--- config.mk ---
export PLATFORM = asap7
export DESIGN_NAME = pipeline_hazard_ctrl
export DESIGN_NICKNAME = d
export VERILOG_FILES = /design/src/rtl/pipeline_hazard_ctrl_pkg.sv /design/src/rtl/hazard_perf_cnt.sv /design/src/rtl/pipeline_hazard_ctrl.sv
export SDC_FILE = /design/constraint.sdc
export NUM_CORES = 1
export LEC_CHECK = 0
export ABC_AREA = 1
export BUFFER_PORTS_ARGS = -buffer_cell BUFx2_ASAP7_75t_R
export CORE_UTILIZATION = 45
export CORNER = WC
export CTS_BUF_LIST = BUFx2_ASAP7_75t_R
export DETAILED_ROUTE_END_ITERATION = 10
export PLACE_DENSITY = 0.73
export SYNTH_ARGS = -nofsm -noshare
export SYNTH_HDL_FRONTEND = slang
export SYNTH_SLANG_ARGS = --single-unit
--- constraint.sdc ---
# times in ps, capacitances in fF
create_clock -name clk_HAZ -period 370 [get_ports clk_HAZ]
set_input_delay 0 -clock clk_HAZ [delete_from_list [all_inputs] [get_ports clk_HAZ]]
set_output_delay 0 -clock clk_HAZ [all_outputs]
set_load 1 [all_outputs]
--- src/rtl/pipeline_hazard_ctrl_pkg.sv ---
// Shared types for the pipeline hazard controller: FSM states, MemtoReg encodings,
// the bundled enable/flush control word and the load-use match helper.
package pipeline_hazard_ctrl_pkg;

  typedef enum logic [1:0] {
    StRun     = 2'd0,
    StMemWait = 2'd1,
    StErr     = 2'd2
  } haz_state_e;

  localparam logic [1:0] MEMTOREG_ALU  = 2'b00;
  localparam logic [1:0] MEMTOREG_LOAD = 2'b01;

  typedef struct packed {
    logic pc_en;
    logic en_ifid;
    logic en_idex;
    logic en_exmem;
    logic en_memwb;
    logic flush_ifid;
    logic flush_idex;
    logic flush_memwb;
  } haz_ctrl_t;

  // A load whose result is read by the instruction directly behind it; x0 never matches.
  function automatic logic load_use_hit(
    input logic [4:0] rs1_addr,
    input logic       rs1_used,
    input logic [4:0] rs2_addr,
    input logic       rs2_used,
    input logic [4:0] rd_addr,
    input logic       reg_write,
    input logic [1:0] mem_to_reg
  );
    logic rs1_hit;
    logic rs2_hit;
    rs1_hit = rs1_used && (rs1_addr == rd_addr);
    rs2_hit = rs2_used && (rs2_addr == rd_addr);
    return reg_write && (mem_to_reg == MEMTOREG_LOAD) && (rd_addr != 5'd0) &&
           (rs1_hit || rs2_hit);
  endfunction

endpackage

--- src/rtl/hazard_perf_cnt.sv ---
// Saturating stall-cycle and flush-event counters for the hazard controller.
// Instantiated only when HAZ_PERF_CNT_EN is defined.
module hazard_perf_cnt (
  input  logic        clk_i,
  input  logic        rst_ni,
  input  logic        stall_i,
  input  logic        flush_i,
  output logic [31:0] stall_cycles_o,
  output logic [31:0] flush_events_o
);

  logic [31:0] stall_q, stall_d;
  logic [31:0] flush_q, flush_d;

  always_comb begin
    stall_d = stall_q;
    flush_d = flush_q;
    if (stall_i && (stall_q != 32'hFFFF_FFFF)) begin
      stall_d = stall_q + 32'd1;
    end
    if (flush_i && (flush_q != 32'hFFFF_FFFF)) begin
      flush_d = flush_q + 32'd1;
    end
  end

  always_ff @(posedge clk_i or negedge rst_ni) begin
    if (!rst_ni) begin
      stall_q <= '0;
      flush_q <= '0;
    end else begin
      stall_q <= stall_d;
      flush_q <= flush_d;
    end
  end

  assign stall_cycles_o = stall_q;
  assign flush_events_o = flush_q;

endmodule

--- src/rtl/pipeline_hazard_ctrl.sv ---
// Stall/flush controller for the 5-stage pipeline with a memory-wait timeout FSM.
// Define HAZ_PERF_CNT_EN to add the stall_cycles/flush_events performance counters.
module pipeline_hazard_ctrl
  import pipeline_hazard_ctrl_pkg::*;
#(
  parameter int unsigned MEM_TIMEOUT = 16
) (
  input  logic        clk_HAZ,
  input  logic        rst_n_HAZ,
  input  logic [4:0]  Rs1_addr_ID,
  input  logic [4:0]  Rs2_addr_ID,
  input  logic        Rs1_used_ID,
  input  logic        Rs2_used_ID,
  input  logic [4:0]  Rd_addr_EX,
  input  logic        RegWrite_EX,
  input  logic [1:0]  MemtoReg_EX,
  input  logic        Branch_taken_EX,
  input  logic        mem_req_MEM,
  input  logic        mem_ready_MEM,
  output logic        PC_en,
  output logic        en_IFID,
  output logic        en_IDEX,
  output logic        en_EXMEM,
  output logic        en_MEMWB,
  output logic        flush_IFID,
  output logic        flush_IDEX,
  output logic        flush_MEMWB,
  output logic        mem_err
`ifdef HAZ_PERF_CNT_EN
  ,
  output logic [31:0] stall_cycles,
  output logic [31:0] flush_events
`endif
);

  localparam int unsigned CntW = $clog2(MEM_TIMEOUT + 1);
  localparam logic [CntW-1:0] TimeoutVal = CntW'(MEM_TIMEOUT);

  haz_state_e      state_q, state_d;
  logic [CntW-1:0] cnt_q, cnt_d;
  haz_ctrl_t       ctrl;
  logic            err;
  logic            mem_wait;
  logic            load_use;

  assign mem_wait = mem_req_MEM && !mem_ready_MEM;
  assign load_use = load_use_hit(Rs1_addr_ID, Rs1_used_ID, Rs2_addr_ID, Rs2_used_ID,
                                 Rd_addr_EX, RegWrite_EX, MemtoReg_EX);

  always_comb begin
    state_d = state_q;
    cnt_d   = cnt_q;
    unique case (state_q)
      StRun: begin
        if (mem_wait) begin
          state_d = StMemWait;
          cnt_d   = CntW'(1);
        end
      end
      StMemWait: begin
        if (!mem_req_MEM || mem_ready_MEM) begin
          state_d = StRun;
          cnt_d   = '0;
        end else if (cnt_q == TimeoutVal) begin
          state_d = StErr;
        end else begin
          cnt_d = cnt_q + CntW'(1);
        end
      end
      StErr: begin
        state_d = StErr;
      end
      default: begin
        state_d = StRun;
        cnt_d   = '0;
      end
    endcase
  end

  always_ff @(posedge clk_HAZ or negedge rst_n_HAZ) begin
    if (!rst_n_HAZ) begin
      state_q <= StRun;
      cnt_q   <= '0;
    end else begin
      state_q <= state_d;
      cnt_q   <= cnt_d;
    end
  end

  // Reset is decoded combinationally so every pipeline register holds while it is low.
  always_comb begin
    ctrl = '0;
    err  = 1'b0;
    if (!rst_n_HAZ) begin
      ctrl = '0;
    end else if (state_q == StErr) begin
      err = 1'b1;
    end else if (mem_wait) begin
      ctrl.en_memwb    = 1'b1;
      ctrl.flush_memwb = 1'b1;
    end else if (Branch_taken_EX) begin
      ctrl.pc_en      = 1'b1;
      ctrl.en_ifid    = 1'b1;
      ctrl.en_idex    = 1'b1;
      ctrl.en_exmem   = 1'b1;
      ctrl.en_memwb   = 1'b1;
      ctrl.flush_ifid = 1'b1;
      ctrl.flush_idex = 1'b1;
    end else if (load_use) begin
      ctrl.en_idex    = 1'b1;
      ctrl.en_exmem   = 1'b1;
      ctrl.en_memwb   = 1'b1;
      ctrl.flush_idex = 1'b1;
    end else begin
      ctrl.pc_en    = 1'b1;
      ctrl.en_ifid  = 1'b1;
      ctrl.en_idex  = 1'b1;
      ctrl.en_exmem = 1'b1;
      ctrl.en_memwb = 1'b1;
    end
  end

  assign PC_en       = ctrl.pc_en;
  assign en_IFID     = ctrl.en_ifid;
  assign en_IDEX     = ctrl.en_idex;
  assign en_EXMEM    = ctrl.en_exmem;
  assign en_MEMWB    = ctrl.en_memwb;
  assign flush_IFID  = ctrl.flush_ifid;
  assign flush_IDEX  = ctrl.flush_idex;
  assign flush_MEMWB = ctrl.flush_memwb;
  assign mem_err     = err;

`ifdef HAZ_PERF_CNT_EN
  hazard_perf_cnt u_perf_cnt (
    .clk_i          (clk_HAZ),
    .rst_ni         (rst_n_HAZ),
    .stall_i        (!ctrl.pc_en && (state_q != StErr)),
    .flush_i        (ctrl.flush_ifid),
    .stall_cycles_o (stall_cycles),
    .flush_events_o (flush_events)
  );
`endif

endmodule

--- asap7_excerpts/config.mk ---
# From asap7/config.mk (excerpt)
# A value set with ?= is a default, which the design's own settings replace.
export DONT_USE_CELLS          = *x1p*_ASAP7* *xp*_ASAP7*
export DONT_USE_CELLS          += SDF* ICG*
export PLACE_DENSITY ?= 0.60
export MIN_ROUTING_LAYER       ?= M2
export MIN_CLK_ROUTING_LAYER   ?= M4
export MAX_ROUTING_LAYER       ?= M7
--- asap7_excerpts/tech.lef ---
# From asap7/lef/asap7_tech_1x_201209.lef (excerpt)
LAYER M1
  TYPE ROUTING ;
  DIRECTION VERTICAL ;
  PITCH 0.036 ;
  WIDTH 0.018 ;
END M1
LAYER M2
  TYPE ROUTING ;
  DIRECTION HORIZONTAL ;
  WIDTH 0.018 ;
  PITCH 0.045 0.036 ;
END M2
LAYER M3
  TYPE ROUTING ;
  DIRECTION VERTICAL ;
  PITCH 0.036 ;
  WIDTH 0.018 ;
END M3
LAYER M4
  TYPE ROUTING ;
  DIRECTION HORIZONTAL ;
  PITCH 0.048 ;
  WIDTH 0.024 ;
END M4
LAYER M5
  TYPE ROUTING ;
  DIRECTION VERTICAL ;
  PITCH 0.048 ;
  WIDTH 0.024 ;
END M5
LAYER M6
  TYPE ROUTING ;
  DIRECTION HORIZONTAL ;
  PITCH 0.064 ;
  WIDTH 0.032 ;
END M6
LAYER M7
  TYPE ROUTING ;
  DIRECTION VERTICAL ;
  PITCH 0.064 ;
  WIDTH 0.032 ;
  TYPE ROUTING ;
  DIRECTION VERTICAL ;
END M7
# From asap7/lef/asap7sc7p5t_28_R_1x_220121a.lef (excerpt)
SITE asap7sc7p5t
  CLASS CORE ;
  SIZE 0.054 BY 0.270 ;
END asap7sc7p5t
--- asap7_excerpts/setRC.tcl ---
# From asap7/setRC.tcl (excerpt)
# kohm/um and fF/um, for estimates until the routed wires are extracted.
set_layer_rc -layer M2 -resistance 4.62311E-02 -capacitance 1.84542E-01
set_layer_rc -layer M3 -resistance 3.63251E-02 -capacitance 1.53955E-01
set_layer_rc -layer M4 -resistance 2.03083E-02 -capacitance 1.89434E-01
set_layer_rc -layer M5 -resistance 1.93005E-02 -capacitance 1.71593E-01
set_layer_rc -layer M6 -resistance 1.18619E-02 -capacitance 1.76146E-01
set_layer_rc -layer M7 -resistance 1.25311E-02 -capacitance 1.47030E-01
set_wire_rc -signal -resistance 3.23151E-02 -capacitance 1.73323E-01
set_wire_rc -clock -resistance 5.13971E-02 -capacitance 1.44549E-01
--- asap7_excerpts/cells.lib ---
/* An excerpt, not the whole library; the values are those that the flow read. Cells: for some kinds
   of gate, the type with the most instances after synthesis of the first run. Some cells of the
   worst setup path after layout of the first run are included. Delay tables are given for some arcs
   of that path, cut to the rows and columns near its slews and loads. Of an arc's conditions, only
   those that set its delay on the path are kept. The other tables are samples, cut to their first
   index points. Units and nominal conditions, the same in each file, are given once. Other cells,
   attributes and tables are omitted. */
/* asap7/lib/NLDM/asap7sc7p5t_AO_RVT_SS_nldm_211120.lib.gz */
library (asap7sc7p5t_AO_RVT_SS_nldm_211120) {
  delay_model : table_lookup;
  capacitive_load_unit (1,ff);
  leakage_power_unit : "1pW";
  time_unit : "1ps";
  voltage_unit : "1V";
  nom_temperature : 100;
  nom_voltage : 0.63;
  operating_conditions (PVT_0P63V_100C) {
    process : 1;
    temperature : 100;
    voltage : 0.63;
  }
  lu_table_template (delay_template_7x7_x1) {
    variable_1 : input_net_transition;
    variable_2 : total_output_net_capacitance;
  }
  cell (AOI21x1_ASAP7_75t_R) {
    area : 0.11664;
    pin (Y) {
      direction : output;
      function : "(!A1 * !B) + (!A2 * !B)";
      timing () {
        related_pin : "B";
        timing_sense : negative_unate;
        timing_type : combinational;
        when : "(A1 * !A2)";
        cell_rise (delay_template_7x7_x1) {
          index_1 ("10, 20");
          index_2 ("0.72, 1.44");
          values ( \
            "16.4854, 21.2389", \
            "19.4792, 24.1901" \
          );
        }
      }
    }
    pin (A1) {
      direction : input;
      capacitance : 1.02945;
    }
    pin (A2) {
      direction : input;
      capacitance : 0.885352;
    }
    pin (B) {
      direction : input;
      capacitance : 1.06635;
    }
  }
}
/* asap7/lib/NLDM/asap7sc7p5t_INVBUF_RVT_SS_nldm_220122.lib.gz */
library (asap7sc7p5t_INVBUF_RVT_SS_nldm_211120) {
  lu_table_template (delay_template_7x7_x1) {
    variable_1 : input_net_transition;
    variable_2 : total_output_net_capacitance;
  }
  cell (BUFx2_ASAP7_75t_R) {
    area : 0.0729;
    pin (Y) {
      direction : output;
      function : "A";
      timing () {
        related_pin : "A";
        timing_sense : positive_unate;
        timing_type : combinational;
        cell_rise (delay_template_7x7_x1) {
          index_1 ("10, 20, 40");
          index_2 ("1.44, 2.88");
          values ( \
            "26.3042, 31.6256", \
            "29.897, 35.1704", \
            "36.702, 41.9959" \
          );
        }
      }
    }
    pin (A) {
      direction : input;
      capacitance : 0.5065;
    }
  }
  cell (INVx1_ASAP7_75t_R) {
    area : 0.04374;
    leakage_power () {
      value : 707.158;
    }
    pin (Y) {
      direction : output;
      function : "!A";
    }
    pin (A) {
      direction : input;
      capacitance : 0.578766;
    }
  }
  cell (INVx2_ASAP7_75t_R) {
    area : 0.05832;
    pin (Y) {
      direction : output;
      function : "!A";
      timing () {
        related_pin : "A";
        timing_sense : negative_unate;
        timing_type : combinational;
        cell_fall (delay_template_7x7_x1) {
          index_1 ("10, 20");
          index_2 ("1.44, 2.88");
          values ( \
            "9.46342, 13.0007", \
            "12.669, 16.7959" \
          );
        }
      }
    }
    pin (A) {
      direction : input;
      capacitance : 1.10936;
    }
  }
}
/* asap7/lib/NLDM/asap7sc7p5t_OA_RVT_SS_nldm_211120.lib.gz */
library (asap7sc7p5t_OA_RVT_SS_nldm_211120) {
  lu_table_template (delay_template_7x7_x1) {
    variable_1 : input_net_transition;
    variable_2 : total_output_net_capacitance;
  }
  cell (OA21x2_ASAP7_75t_R) {
    area : 0.10206;
    pin (Y) {
      direction : output;
      function : "(A1 * B) + (A2 * B)";
      timing () {
        related_pin : "A1";
        timing_sense : positive_unate;
        timing_type : combinational;
        cell_rise (delay_template_7x7_x1) {
          index_1 ("20, 40, 80");
          index_2 ("1.44, 2.88, 5.76, 11.52");
          values ( \
            "35.1807, 40.9632, 51.1013, 70.0567", \
            "41.7221, 47.4843, 57.5448, 76.5011", \
            "52.1148, 57.9889, 68.2096, 87.2238" \
          );
        }
      }
    }
    pin (A1) {
      direction : input;
      capacitance : 0.513005;
    }
    pin (A2) {
      direction : input;
      capacitance : 0.542924;
    }
    pin (B) {
      direction : input;
      capacitance : 0.531608;
    }
  }
}
/* asap7/lib/NLDM/asap7sc7p5t_SEQ_RVT_SS_nldm_220123.lib */
library (asap7sc7p5t_SEQ_RVT_SS_nldm_220123) {
  lu_table_template (delay_template_7x7) {
    variable_1 : input_net_transition;
    variable_2 : total_output_net_capacitance;
  }
  cell (DFFASRHQNx1_ASAP7_75t_R) {
    area : 0.37908;
    pin (QN) {
      direction : output;
      function : "IQN";
      timing () {
        related_pin : "CLK";
        timing_sense : non_unate;
        timing_type : rising_edge;
        cell_fall (delay_template_7x7) {
          index_1 ("20, 40");
          index_2 ("2.88, 5.76, 11.52");
          values ( \
            "109.433, 129.978, 162.66", \
            "116.347, 136.878, 169.595" \
          );
        }
      }
    }
    pin (CLK) {
      direction : input;
      capacitance : 0.433982;
    }
    pin (D) {
      direction : input;
      capacitance : 0.527811;
    }
    pin (RESETN) {
      direction : input;
      capacitance : 0.704025;
    }
    pin (SETN) {
      direction : input;
      capacitance : 1.02641;
    }
    ff (IQN,IQNN) {
      clear : "!SETN";
      clocked_on : "CLK";
      next_state : "!D";
      preset : "!RESETN";
    }
  }
}
/* asap7/lib/NLDM/asap7sc7p5t_SIMPLE_RVT_SS_nldm_211120.lib.gz */
library (asap7sc7p5t_SIMPLE_RVT_SS_nldm_211120) {
  lu_table_template (delay_template_7x7_x1) {
    variable_1 : input_net_transition;
    variable_2 : total_output_net_capacitance;
  }
  power_lut_template (power_template_7x7_x1) {
    variable_1 : input_transition_time;
    variable_2 : total_output_net_capacitance;
  }
  cell (AND2x4_ASAP7_75t_R) {
    area : 0.1458;
    pin (Y) {
      direction : output;
      function : "(A * B)";
      timing () {
        related_pin : "B";
        timing_sense : positive_unate;
        timing_type : combinational;
        cell_rise (delay_template_7x7_x1) {
          index_1 ("20, 40");
          index_2 ("2.88, 5.76");
          values ( \
            "31.7077, 37.3114", \
            "37.8685, 43.4613" \
          );
        }
      }
    }
    pin (A) {
      direction : input;
      capacitance : 0.952813;
    }
    pin (B) {
      direction : input;
      capacitance : 0.914873;
    }
  }
  cell (NAND2x1_ASAP7_75t_R) {
    area : 0.08748;
    leakage_power () {
      value : 1019.9;
    }
    pin (Y) {
      direction : output;
      function : "(!A) + (!B)";
      internal_power () {
        related_pin : "B";
        rise_power (power_template_7x7_x1) {
          index_1 ("5, 10, 20");
          index_2 ("0.72, 1.44, 2.88");
          values ( \
            "0.154834, 0.159677, 0.1632", \
            "0.148475, 0.154539, 0.158739", \
            "0.143537, 0.146808, 0.152931" \
          );
        }
      }
    }
    pin (A) {
      direction : input;
      capacitance : 0.924899;
    }
    pin (B) {
      direction : input;
      capacitance : 0.924444;
    }
  }
  cell (NOR2x1_ASAP7_75t_R) {
    area : 0.08748;
    leakage_power () {
      value : 1352.53;
    }
    pin (Y) {
      direction : output;
      function : "(!A * !B)";
    }
    pin (A) {
      direction : input;
      capacitance : 0.940205;
    }
    pin (B) {
      direction : input;
      capacitance : 0.955654;
    }
  }
  cell (XNOR2x2_ASAP7_75t_R) {
    area : 0.16038;
    leakage_power () {
      value : 3279.96;
    }
    pin (Y) {
      direction : output;
      function : "(A * B) + (!A * !B)";
      internal_power () {
        related_pin : "B";
        when : "!A";
        rise_power (power_template_7x7_x1) {
          index_1 ("5, 10, 20");
          index_2 ("1.44, 2.88");
          values ( \
            "0.379542, 0.384957", \
            "0.376069, 0.38137", \
            "0.372643, 0.377975" \
          );
        }
      }
    }
    pin (A) {
      direction : input;
      capacitance : 0.902191;
    }
    pin (B) {
      direction : input;
      capacitance : 0.858791;
    }
  }
}
Yosys cells after proc, flatten, opt, wreduce, memory -nomap -nowiden
Cells that the tools add are included.
- flip-flop bits (word level): 7
- bits of input ports: 25
- output and inout bits: 9
- add/sub/neg operators: 1
- eq/ne operators: 9
- muxes and demuxes: 21
- bitwise logic cells: 1
- reduce and logical (&&, ||, !) cells: 14
- operator list (kind ; number):
    2-to-1 mux 5 bit ; 4
    2-to-1 mux 8 bit ; 2
    one-hot mux 5 bit (3 select lines) ; 1
    == test 5 bit ; 2
    2-to-1 mux 2 bit ; 5
    2-to-1 mux 1 bit ; 7
    logical AND 1 bit ; 6
    != test 3 bit, second input constant ; 2
    one-hot mux 2 bit (3 select lines) ; 1
    adder 5 x 1 -> 5 bit, second input constant ; 1
    == test 5 bit, second input constant ; 1
    nonzero test 5 bit ; 1
    == test 2 x 1 -> 1 bit, second input constant ; 2
    2-to-1 mux 4 bit ; 1
    AND reduction 3 bit ; 1
    == test 2 bit, second input constant ; 1
    zero test 1 bit ; 2
    zero test 2 bit ; 1
    logical OR 1 bit ; 2
    != test 2 bit, second input constant ; 1
    AND reduction 2 bit ; 1
    inverter 1 bit ; 1

Longest topological paths before layout
Gate-level depths: netlist of the first run.
- word-level depth: 9
- gate-level depth with buffers: 7
- mapped depth without buffers: 7

Worst setup path after synthesis of the first run
No wires, ideal clock.
- path kind: register to register
- start: reg cnt_q[0]
- end: reg cnt_q[4]
- data arrival time: 283.4 ps
- required time: 330.8 ps
- slack: 47.4 ps
- stages on the path, launching flop included: 7
- buffers on the path: 0
- clock period less this slack: 322.6 ps
- path through: DFFASRHQNx1 > NOR2x2 > NAND2x1 > NOR2x1 > XOR2x2 > NAND2x1 > OAI21x1
- longest elaborated chain between the ends: 4
- elaborated cells on any way between the ends: 7
- classes of those cells: add/sub (1); eq/ne (2); mux (3); reduce/logical (1)
- RTL lines (item ; line ; text):
    from (decl) ; pipeline_hazard_ctrl.sv:40 ; logic [CntW-1:0] cnt_q, cnt_d;
    from (signal assigned) ; pipeline_hazard_ctrl.sv:86 ; cnt_q <= cnt_d;
    adder 5 x 1 -> 5 bit ; pipeline_hazard_ctrl.sv:67 ; cnt_d = cnt_q + CntW'(1);
    2-to-1 mux 5 bit ; pipeline_hazard_ctrl.sv:64 ; end else if (cnt_q == TimeoutVal) begin
    2-to-1 mux 5 bit ; pipeline_hazard_ctrl.sv:61 ; if (!mem_req_MEM || mem_ready_MEM) begin
    one-hot mux 5 bit (3 select lines) ; pipeline_hazard_ctrl.sv:53 ; unique case (state_q)
Several ways; a longest one is shown, not always the timed one. The select of a mux whose other input is x is not followed.
A chain may end at the register's enable or synchronous reset.

Final worst setup path of the first run
- start: reg state_q[0]
- end: out en_IFID
- longest elaborated chain between the ends: 3
- RTL lines (item ; line ; text):
    from (decl) ; pipeline_hazard_ctrl.sv:39 ; haz_state_e state_q, state_d;
    from (signal assigned) ; pipeline_hazard_ctrl.sv:82 ; state_q <= StRun;
    from (signal assigned) ; pipeline_hazard_ctrl.sv:85 ; state_q <= state_d;
    == test 2 bit ; pipeline_hazard_ctrl.sv:96 ; end else if (state_q == StErr) begin
    2-to-1 mux 8 bit ; pipeline_hazard_ctrl.sv:96 ;
    2-to-1 mux 8 bit ; pipeline_hazard_ctrl.sv:94 ; if (!rst_n_HAZ) begin
    to (decl) ; pipeline_hazard_ctrl.sv:21 ; output logic en_IFID,
Every way passes these cells.

Use of the excerpt's cells after synthesis of the first run
- cells by type (library cell ; number ; area (um^2)):
    INVx1 ; 15 ; 0.656
    NAND2x1 ; 13 ; 1.137
    XNOR2x2 ; 10 ; 1.604
    NOR2x1 ; 8 ; 0.700
    DFFASRHQNx1 ; 7 ; 2.654
    AOI21x1 ; 4 ; 0.467
    OA21x2 ; 4 ; 0.408
    INVx2 ; 3 ; 0.175
    BUFx2 ; 2 ; 0.146
    AND2x4 ; 1 ; 0.146
    other types (14) ; 40 ; 4.928
    total ; 107 ; 13.020

Slew, load and delay along the final worst setup path of the first run
Loads are pin plus wire capacitance. Wire resistance can move a delay away from a plain table lookup.
- path kind: register to output
- launch clock arrival: 54.2 ps
- arcs (library cell ; pins ; transitions ; input wire delay (ps) ; slew at the input (ps) ; output load (fF) ; cell delay (ps)):
    DFFASRHQNx1 ; CLK -> QN ; rise -> fall ; 0.0 ; 22.5 ; 3.63 ; 115.4
    INVx2 ; A -> Y ; fall -> rise ; 0.5 ; 68.9 ; 2.98 ; 32.8
    OA21x2 ; A1 -> Y ; rise -> rise ; 0.2 ; 39.7 ; 2.89 ; 47.2
    AND2x4 ; B -> Y ; rise -> rise ; 0.4 ; 29.8 ; 2.32 ; 33.6
    INVx2 ; A -> Y ; rise -> fall ; 0.2 ; 16.4 ; 2.27 ; 13.7
    AOI21x1 ; B -> Y ; fall -> rise ; 0.1 ; 15.3 ; 1.20 ; 21.2
    BUFx2 ; A -> Y ; rise -> rise ; 0.1 ; 29.0 ; 1.21 ; 32.1
- data arrival time: 351.7 ps
- required time: 370.0 ps
- slack: 18.3 ps

==> results of run 1 <==
## final cells by class
class | instances | area, µm²
Clock buffer | 4 | 0.2916
Fill cell | 160 | 10.53
Inverter | 18 | 0.8311
Multi-Input combinational cell | 76 | 9.083
Sequential cell | 7 | 2.654
Tap cell | 38 | 1.108
Tie cell | 7 | 0.3062
Timing Repair Buffer | 36 | 2.624
## timing repair
action / 4_1_cts / 5_1_grt
hold buffers: 3 / 0
resized for setup: 0 / 0
endpoints found under the hold margin: 7 / 0
## synth_stat cells
cell,number,area share
OR3x1,2,0.013
XOR2x2,9,0.11
BUFx2,2,0.011
DFFASRHQNx1,7,0.20
NAND2x2,2,0.022
NOR2x1,8,0.054
OA21x2,4,0.031
AO21x2,1,0.0078
AND3x1,3,0.020
BUFx3,3,0.020
NAND2x1,13,0.087
INVx1,15,0.050
NAND3x1,2,0.025
AO22x1,2,0.020
AND2x2,3,0.020
TIEHIx1,1,0.0034
XNOR2x2,10,0.12
NOR2x2,2,0.022
NOR3x1,3,0.037
AND2x4,1,0.011
OAI21x1,4,0.036
INVx2,3,0.013
AO21x1,3,0.020
AOI21x1,4,0.036
## critical path, stage by stage, from the launching register on
cell and delay (ps):
DFFASRHQNx1 115, INVx2 33, OA21x2 47, AND2x4 34, INVx2 14, AOI21x1 21
BUFx2 32
## cell families (layout without fill, tap and decap cells)
| group | count (synthesis) | count (layout) | share of synthesized area |
|---|---|---|---|
| AO/OA/AOI/OAI | 18 | 18 | 0.1512 |
| XOR/XNOR | 19 | 19 | 0.2340 |
| flip-flops | 7 | 7 | 0.2038 |
| AND/OR/NAND/NOR | 39 | 39 | 0.3124 |
| buffers and inverters | 23 | 58 | 0.09518 |
| other | 1 | 7 | 0.003359 |
## power groups by stage
stage	logic (µW)	clock network [µW]	registers [µW]
after global placement	24.5	0	13.1
after global routing	26.3	16.0	13.0
after CTS	25.3	15.1	12.9
after detailed placement	24.7	0	13.1
after floorplan	18.3	0	13.0
final	25.0	14.8	12.9
## registers in the layout, summed over array words and instances (netlist names)
register,flops
cnt_q,5
state_q,2
## layer usage
| layer | GRT usage | up-vias | part of all wire |
|---|---|---|---|
| M7 | 0 | - | 0 |
| M6 | 0 | 0 | 0 |
| M5 | 0.02121 | 0 | 0.042 |
| M4 | 0.03113 | 14 | 0.13 |
| M3 | 0.1016 | 46 | 0.45 |
| M2 | 0.1156 | 459 | 0.37 |
| M1 | - | 401 | - |
## stage by stage
step	power (µW)	area, µm²	utilization	instances	hold WS [ps]
finish	52.77	16.90	0.6162	186	15.94
global route	55.28	16.90	0.6162	186	15.62
CTS	53.31	16.90	0.6162	186	15.90
detailed placement	37.88	16.39	0.5976	179	4.509
global placement	37.57	16.39	0.5976	179	4.575
floorplan	31.35	13.28	-	113	-28.25
## final timing paths
check | cells past startpoint | slack [ps] | endpoint | startpoint
min | 4 | 16 | state_q[0] | mem_req_MEM
min in group asynchronous | 4 | 17 | cnt_q[2] | rst_n_HAZ
min reg2reg | 3 | 120 | cnt_q[4] | cnt_q[4]
max | 6 | 18 | en_IFID | state_q[0]
max in group asynchronous | 4 | 332 | cnt_q[1] | rst_n_HAZ
max reg2reg | 5 | 26 | cnt_q[0] | cnt_q[0]
==> metrics.yaml, run 1 <==
floorplan:
  die_area_um2: 54.43
  fp.dieW_um: 7.378
  start_util: 0.4747
  dieHeight_um: 7.378
  core_area_um2: 27.43
  io-pin-count: 34
  num_rows: 19
clock_network:
  clk_transition_reported_paths_ps: 22
  cts_setup_buffers: 0
  cts_tree: "done"
  clock_path_buffers: 2
  cts_buffers: 3
  clockRootBuffer: "BUFx2"
  worstSkewPairLatency_ps: 54
  htree_num_levels: 1
  clock-sinks: 7
pwr:
  irDropWorstVdd_mv: 1.431
  pwr-share-seq: 0.245
  p_comb_frac: 0.474
  power_switching_share: 0.3573
  power_frac_clock: 0.281
  power_switching_uw: 18.85
  power_leakage_uw: 0.1695
  cell_internal_pwr_uw: 33.75
  p_per_area_mw_per_mm2: 3123
placement:
  dp_hpwl_um: 193.4
  place_ws_ps: 31.16
  port_buffers: 33
  gp_congestion: 0.4759
global_route:
  grt_overflow: 0
  grt_pass1_wl_um: 376
  grt.total_usage: 0.05465
  grt_pass1_vias: 996
  grt_max_degree: 8
layout:
  layout_commonest_cell: "BUFx2"
  drive_gt1_frac: 0.5068
  nets: 174
  n_antenna_cell: 0
  layout_common_cells: "BUFx2 (40), INVx1 (15), NAND2x1 (13)"
  area_delta_synth_final_pct: 29.79
detailed_routing:
  drc: 0
  drt-vias-per-instance: 4.946
  wl_m3_um: 98
  routedWlPerCell_um: 1.161
  m2_length_um: 79
  dr.pass1.iters: 2
  antenna_left: 0
  routed_wl_um: 216
  m4_length_um: 29
  num_vias: 920
  drt_iter0_drc: 15
synth:
  synth_cell_types: 24
  seq_area_frac_synth: 0.2038
  ys_ff_latch: 7
  netlist_instances: 107
  syn-cell-area_um2: 13.02
  synth.avg_cell_area_um2: 0.1217
  ys_warn_count: 1
timing:
  maxSlewViolCount: 0
  max_freq_ghz: 2.843
  period_share: 0.9505
  setup_tns_ps: 0
  clock_skew_ps: 2.833
  finalSetupViolCount: 0
  hold_violations: 0
  rsz0062_at_grt: "no"
  min_period_ps: 351.7
  worstMarginPinSlew_ps: 99.24
  slew_headroom: 0.6899
  setup_slack_ps: 18.31
critical_path:
  crit_fanout: 5
  required_ps: 370
  worstSetupStartpointType: "flip-flop"
  crit_type: "flip-flop to output pin"
  arrival_ps: 352
  worstSetupEndpointType: "output pin"
run_status:
  status: "completed"
min_path:
  hold_class: "input port to flip-flop"
run:
  maxCapViolations: 0
No activity file was read; power rests on OpenSTA's default activity.
==> run 2, diff against run 1 <==
Settings changed: CELL_PAD_IN_SITES_DETAIL_PLACEMENT from default to 1, CELL_PAD_IN_SITES_GLOBAL_PLACEMENT from default to 1, CORE_UTILIZATION 45 to 40, PLACE_DENSITY 0.73 to default, PLACE_DENSITY_LB_ADDON from default to 0.08.
==> run 2 against run 1 <==
Compared with the run above: cell area increased by 0.35%; routed wire length increased by 19%; hold slack got worse by 1.6 ps; count of clock-buffer cells in the layout is the same; critical path depth unchanged.
==> metrics.yaml, run 2 (synthesis results as in run 1) <==
detailed_routing:
  drt-vias-per-instance: 5.027  # was 4.946
  antenna_left: 0  # unchanged
  wl_m3_um: 116  # was 98 µm
  routed_wl_um: 256  # was 216 µm
  num_vias: 945  # was 920
  drt_iter0_drc: 13  # was 15
  m2_length_um: 99  # was 79 µm
  dr.pass1.iters: 2  # unchanged
  m4_length_um: 24  # was 29 µm
  routedWlPerCell_um: 1.362  # was 1.161 µm
  drc: 0  # unchanged
clock_network:
  cts_setup_buffers: 0  # unchanged
  cts_resized: 0  # unchanged
  clock-sinks: 7  # unchanged
  clockRootBuffer: "BUFx2"  # unchanged
  cts_tree: "done"  # unchanged
  clock_path_buffers: 2  # unchanged
  htree_num_levels: 1  # unchanged
  cts_buffers: 3  # unchanged
  clk_transition_reported_paths_ps: 24  # was 22 ps
  worstSkewPairLatency_ps: 55  # was 54 ps
layout:
  area_delta_synth_final_pct: 30.23  # was 29.79%
  nets: 174  # unchanged
  top_regs: "cnt_q (5), state_q (2)"  # unchanged
  largest_register_ffs: 5  # unchanged
  n_antenna_cell: 0  # unchanged
  largest_register: "cnt_q"  # unchanged
  final_cell_count_no_fill: 188  # was 186
  drive_gt1_frac: 0.5068  # unchanged
  layout_common_cells: "BUFx2 (40), INVx1 (15), NAND2x1 (13)"  # unchanged
  fin_area_um2: 16.96  # was 16.90 µm²
  layout_commonest_cell: "BUFx2"  # unchanged
pwr:
  irDropWorstVdd_mv: 1.595  # was 1.431 mV
  p_per_area_mw_per_mm2: 3143  # was 3123 mW/mm²
  power_leakage_uw: 0.1695  # unchanged
global_route:
  grt.total_usage: 0.05686  # was 0.05465
  grt_overflow: 0  # unchanged
  grt_pass1_wl_um: 423  # was 376 µm
  grt_max_degree: 8  # unchanged
  grt_pass1_vias: 999  # was 996
floorplan:
  core_area_um2: 30.62  # was 27.43 µm²
  dieHeight_um: 7.705  # was 7.378 µm
  start_util: 0.4252  # was 0.4747
  num_rows: 20  # was 19
  fp.dieW_um: 7.705  # was 7.378 µm
  die_area_um2: 59.37  # was 54.43 µm²
  io-pin-count: 34  # unchanged
timing:
  max_freq_ghz: 2.830  # was 2.843 GHz
  min_period_ps: 353.4  # was 351.7 ps
  rsz0062_at_grt: "no"  # unchanged
  setup_tns_ps: 0  # unchanged
  clock_skew_ps: 3.144  # was 2.833 ps
  slew_headroom: 0.6852  # was 0.6899
  setup_slack_ps: 16.62  # was 18.31 ps
  worstMarginPinSlew_ps: 100.7  # was 99.24 ps
  maxSlewViolCount: 0  # unchanged
  period_share: 0.9551  # was 0.9505
  holdWs_ps: 14.34  # was 15.94 ps
  finalSetupViolCount: 0  # unchanged
  hold_violations: 0  # unchanged
placement:
  port_buffers: 33  # unchanged
  dp_cells: 181  # was 179
  place_ws_ps: 27.49  # was 31.16 ps
  placed_cell_area_um2: 16.45  # was 16.39 µm²
  dp_hpwl_um: 226.8  # was 193.4 µm
  gp_congestion: 0.4666  # was 0.4759
critical_path:
  worstSetupEndpointType: "output pin"  # unchanged
  crit_fanout: 5  # unchanged
  slowest_stage: "DFFASRHQNx1"  # unchanged
  arrival_ps: 353  # was 352 ps
  crit_type: "flip-flop to output pin"  # unchanged
  crit_top_cell: "INVx2"  # unchanged
  worstSetupStartpointType: "flip-flop"  # unchanged
  crit_chain: "INVx2 -> OA21x2 -> AND2x4 -> INVx2 -> AOI21x1 -> BUFx2"  # unchanged
  cp_slowest_stage_delay_ps: 116  # was 115 ps
  required_ps: 370  # about the same
run:
  maxCapViolations: 0  # unchanged
min_path:
  hold_class: "input port to flip-flop"  # unchanged
run_status:
  status: "completed"  # unchanged
## run 2: cell counts in the layout (fill, tap and decap cells not counted)
No cell type changed its count.
## run 2: cell type report
class                           count  area (µm²)
Multi-Input combinational cell     76       9.083
Tie cell                            7      0.3062
Tap cell                           40       1.166
Inverter                           18      0.8311
Fill cell                         248       13.66
Clock buffer                        4      0.2916
Timing Repair Buffer               36       2.624
Sequential cell                     7       2.654
## run 2: power by group
group / total (µW) / internal [µW] / switching [µW]
clock: 15.2 / 8.46 / 6.71
sequential: 12.9 / 11.8 / 1.05
combinational: 25.2 / 13.5 / 11.6
total: 53.3 / 33.7 / 19.4
## run 2: worst paths after layout
path / to / cells past startpoint / from / slack [ps]
worst max-delay path: en_IFID / 6 / state_q[0] / 17
worst min-delay path: state_q[0] / 5 / mem_ready_MEM / 14
min in group asynchronous: cnt_q[0] / 4 / rst_n_HAZ / 18
worst max register to register: cnt_q[0] / 6 / state_q[1] / 26
max in group asynchronous: cnt_q[4] / 4 / rst_n_HAZ / 331
worst min register to register: cnt_q[4] / 3 / cnt_q[4] / 121
## run 2: layer usage
metal / vias to the layer above / GRT usage / part of all wire
M7: - / 0 / 0
M6: 0 / 0 / 0
M5: 0 / 0.01931 / 0.059
M4: 17 / 0.02523 / 0.094
M3: 49 / 0.1081 / 0.45
M2: 478 / 0.1259 / 0.39
M1: 401 / - / -
## run 2: through the flow
step             util  total power, µW
3_5_place_dp   0.5371            38.12
5_1_grt        0.5538            55.75
4_1_cts        0.5538            53.75
3_3_place_gp   0.5371            37.69
2_1_floorplan       -            31.35
6_report       0.5538            53.30
## run 2: worst max-delay path: cells and delay by family, from the launching register on
family / cells / cell delay, ps
flops: 1 / 116
simple gates: 1 / 34
compound gates: 2 / 68
buf+inv: 3 / 79
## run 2: what timing repair did
item,4_1_cts,5_1_grt
endpoints found under the hold margin,7,0
hold buffers,3,0
endpoints found under the setup margin,0,0
==> run 3, diff against run 2 <==
Settings changed: RECOVER_POWER from default to 100.
==> run 3 against run 2 <==
Compared with the run above: count of clock-buffer cells in the layout unchanged; final cell count unchanged; clock power about the same; combinational power about the same; largest power group unchanged.
==> metrics.yaml, run 3 (synthesis results as in run 1) <==
clock_network:
  clock_path_buffers: 2  # unchanged
  cts_setup_buffers: 0  # unchanged
  clock-sinks: 7  # unchanged
  clk_transition_reported_paths_ps: 24  # about the same
  cts_resized: 0  # unchanged
  htree_num_levels: 1  # unchanged
  cts_tree: "done"  # unchanged
  clockRootBuffer: "BUFx2"  # unchanged
  cts_buffers: 3  # unchanged
  worstSkewPairLatency_ps: 55  # about the same
pwr:
  power_leakage_uw: 0.1690  # was 0.1695 µW
  irDropWorstVdd_mv: 1.563  # was 1.595 mV
  p_per_area_mw_per_mm2: 3143  # about the same
timing:
  max_freq_ghz: 2.854  # was 2.830 GHz
  setup_tns_ps: 0  # unchanged
  clock_skew_ps: 3.014  # was 3.144 ps
  finalSetupViolCount: 0  # unchanged
  worstMarginPinSlew_ps: 99.55  # was 100.7 ps
  slew_headroom: 0.6889  # was 0.6852
  holdWs_ps: 12.20  # was 14.34 ps
  rsz0062_at_grt: "no"  # unchanged
  period_share: 0.9469  # was 0.9551
  hold_violations: 0  # unchanged
  min_period_ps: 350.3  # was 353.4 ps
  maxSlewViolCount: 0  # unchanged
floorplan:
  num_rows: 20  # unchanged
  die_area_um2: 59.37  # unchanged
  core_area_um2: 30.62  # unchanged
  dieHeight_um: 7.705  # unchanged
  fp.dieW_um: 7.705  # unchanged
  io-pin-count: 34  # unchanged
  start_util: 0.4252  # unchanged
global_route:
  grt_pass1_vias: 999  # unchanged
  grt_max_degree: 8  # unchanged
  grt.total_usage: 0.05686  # unchanged
  grt_overflow: 0  # unchanged
  grt_pass1_wl_um: 423  # unchanged
critical_path:
  arrival_ps: 379  # was 353 ps
  crit_type: "flip-flop to flip-flop"  # was flip-flop to output pin
  path_depth: 6  # unchanged
  worstSetupEndpointType: "flip-flop"  # was output pin
  reg2reg_depth: 6  # unchanged
  crit_chain: "INVx1 -> NOR2x2 -> NAND2x1 -> OAI21x1 -> NAND2x1 -> OA21x2"  # was INVx2 -> OA21x2 -> AND2x4 -> INVx2 -> AOI21x1 -> BUFx2
  slowest_stage: "DFFASRHQNx1"  # unchanged
  cp-startpoint: "state_q[1]"  # was state_q[0]
  r2r_start: "state_q[1]"  # unchanged
  crit_end: "cnt_q[0]"  # was en_IFID
  crit_top_cell: "NAND2x1"  # was INVx2
  regToRegEndpoint: "cnt_q[0]"  # unchanged
  crit_fanout: 7  # was 5
  required_ps: 399  # was 370 ps
  crit_buf_inv: 1  # was 3
  cp_top_family: "flip-flops"  # unchanged
  worstSetupStartpointType: "flip-flop"  # unchanged
  cp_slowest_stage_delay_ps: 108  # was 116 ps
  worst-r2r-setup-slack_ps: 20  # was 26 ps
detailed_routing:
  drt-vias-per-instance: 5.000  # was 5.027
  m4_length_um: 30  # was 24 µm
  routedWlPerCell_um: 1.356  # was 1.362 µm
  antenna_left: 0  # unchanged
  wl_m3_um: 114  # was 116 µm
  routed_wl_um: 255  # was 256 µm
  drt_iter0_drc: 12  # was 13
  dr.pass1.iters: 3  # was 2
  m2_length_um: 94  # was 99 µm
  drc: 0  # unchanged
  num_vias: 940  # was 945
placement:
  port_buffers: 33  # unchanged
  dp_hpwl_um: 226.8  # unchanged
  gp_congestion: 0.4666  # unchanged
layout:
  layout_common_cells: "BUFx2 (40), INVx1 (15), NAND2x1 (14)"  # was BUFx2 (40), INVx1 (15), NAND2x1 (13)
  area_delta_synth_final_pct: 29.79  # was 30.23%
  fin_util: 0.5519  # was 0.5538
  nFillCells: 247  # was 248
  largest_register_ffs: 5  # unchanged
  layout_commonest_cell: "BUFx2"  # unchanged
  largest_register: "cnt_q"  # unchanged
  drive_gt1_frac: 0.5000  # was 0.5068
  nets: 174  # unchanged
  n_antenna_cell: 0  # unchanged
  top_regs: "cnt_q (5), state_q (2)"  # unchanged
run_status:
  status: "completed"  # unchanged
run:
  maxCapViolations: 0  # unchanged
min_path:
  hold_class: "input port to flip-flop"  # unchanged
  hold_depth: 5  # unchanged
## run 3: cell types whose count changed in the layout (fill, tap and decap cells not counted)
cell and change:
NAND2x1 +1, NAND2x2 -1
## run 3: layer usage
metal  GRT usage  vias to the layer above  share of wire
M1             -                      401              -
M2        0.1259                      470           0.37
M3        0.1081                       52           0.45
M4       0.02523                       17           0.12
M5       0.01931                        0          0.059
M6             0                        0              0
M7             0                        -              0
## run 3: worst reg2reg max path: stages, from the launching register on
cell         delay, ps
DFFASRHQNx1        108
INVx1               44
NOR2x2              30
NAND2x1             33
OAI21x1             46
NAND2x1             28
OA21x2              36
## run 3: repair_timing
item / in CTS / in global routing
hold buffers: 3 / 0
endpoints found under the hold margin: 7 / 0
setup endpoints to repair: 0 / 0
## run 3: how the worst min path moves through the flow
stage,from,end
floorplan,rst_n_HAZ,cnt_q[0]
global placement,rst_n_HAZ,cnt_q[2]
detailed placement,rst_n_HAZ,cnt_q[2]
CTS,mem_req_MEM,state_q[0]
global route,mem_req_MEM,state_q[0]
finish,mem_ready_MEM,state_q[0]
## run 3: metrics by stage
step / area (µm²) / worst slack, ps / power [µW] / std cells
after detailed placement: 16.45 / 27.49 / 38.12 / 181
after global routing: 16.90 / 2.205 / 55.63 / 188
after global placement: 16.45 / 29.80 / 37.69 / 181
after CTS: 16.96 / 15.37 / 53.75 / 188
after floorplan: 13.28 / 47.39 / 31.35 / 113
final: 16.90 / 19.66 / 53.11 / 188
## run 3: area by class of cell
type | instances | area (µm²) | area share
clock buffers | 4 | 0.2916 | 0.01726
inverters | 18 | 0.8311 | 0.04918
repair buffers | 36 | 2.624 | 0.1553
tie cells | 7 | 0.3062 | 0.01812
multi-input cells | 76 | 9.025 | 0.5341
well taps | 40 | 1.166 | 0.06903
flip-flops and latches | 7 | 2.654 | 0.1570
## run 3: power by group
part	internal [µW]	switching (µW)	total (µW)
Clock	8.46	6.66	15.1
Combinational	13.4	11.5	25.1
Sequential	11.8	1.05	12.9
Total	33.7	19.2	53.1
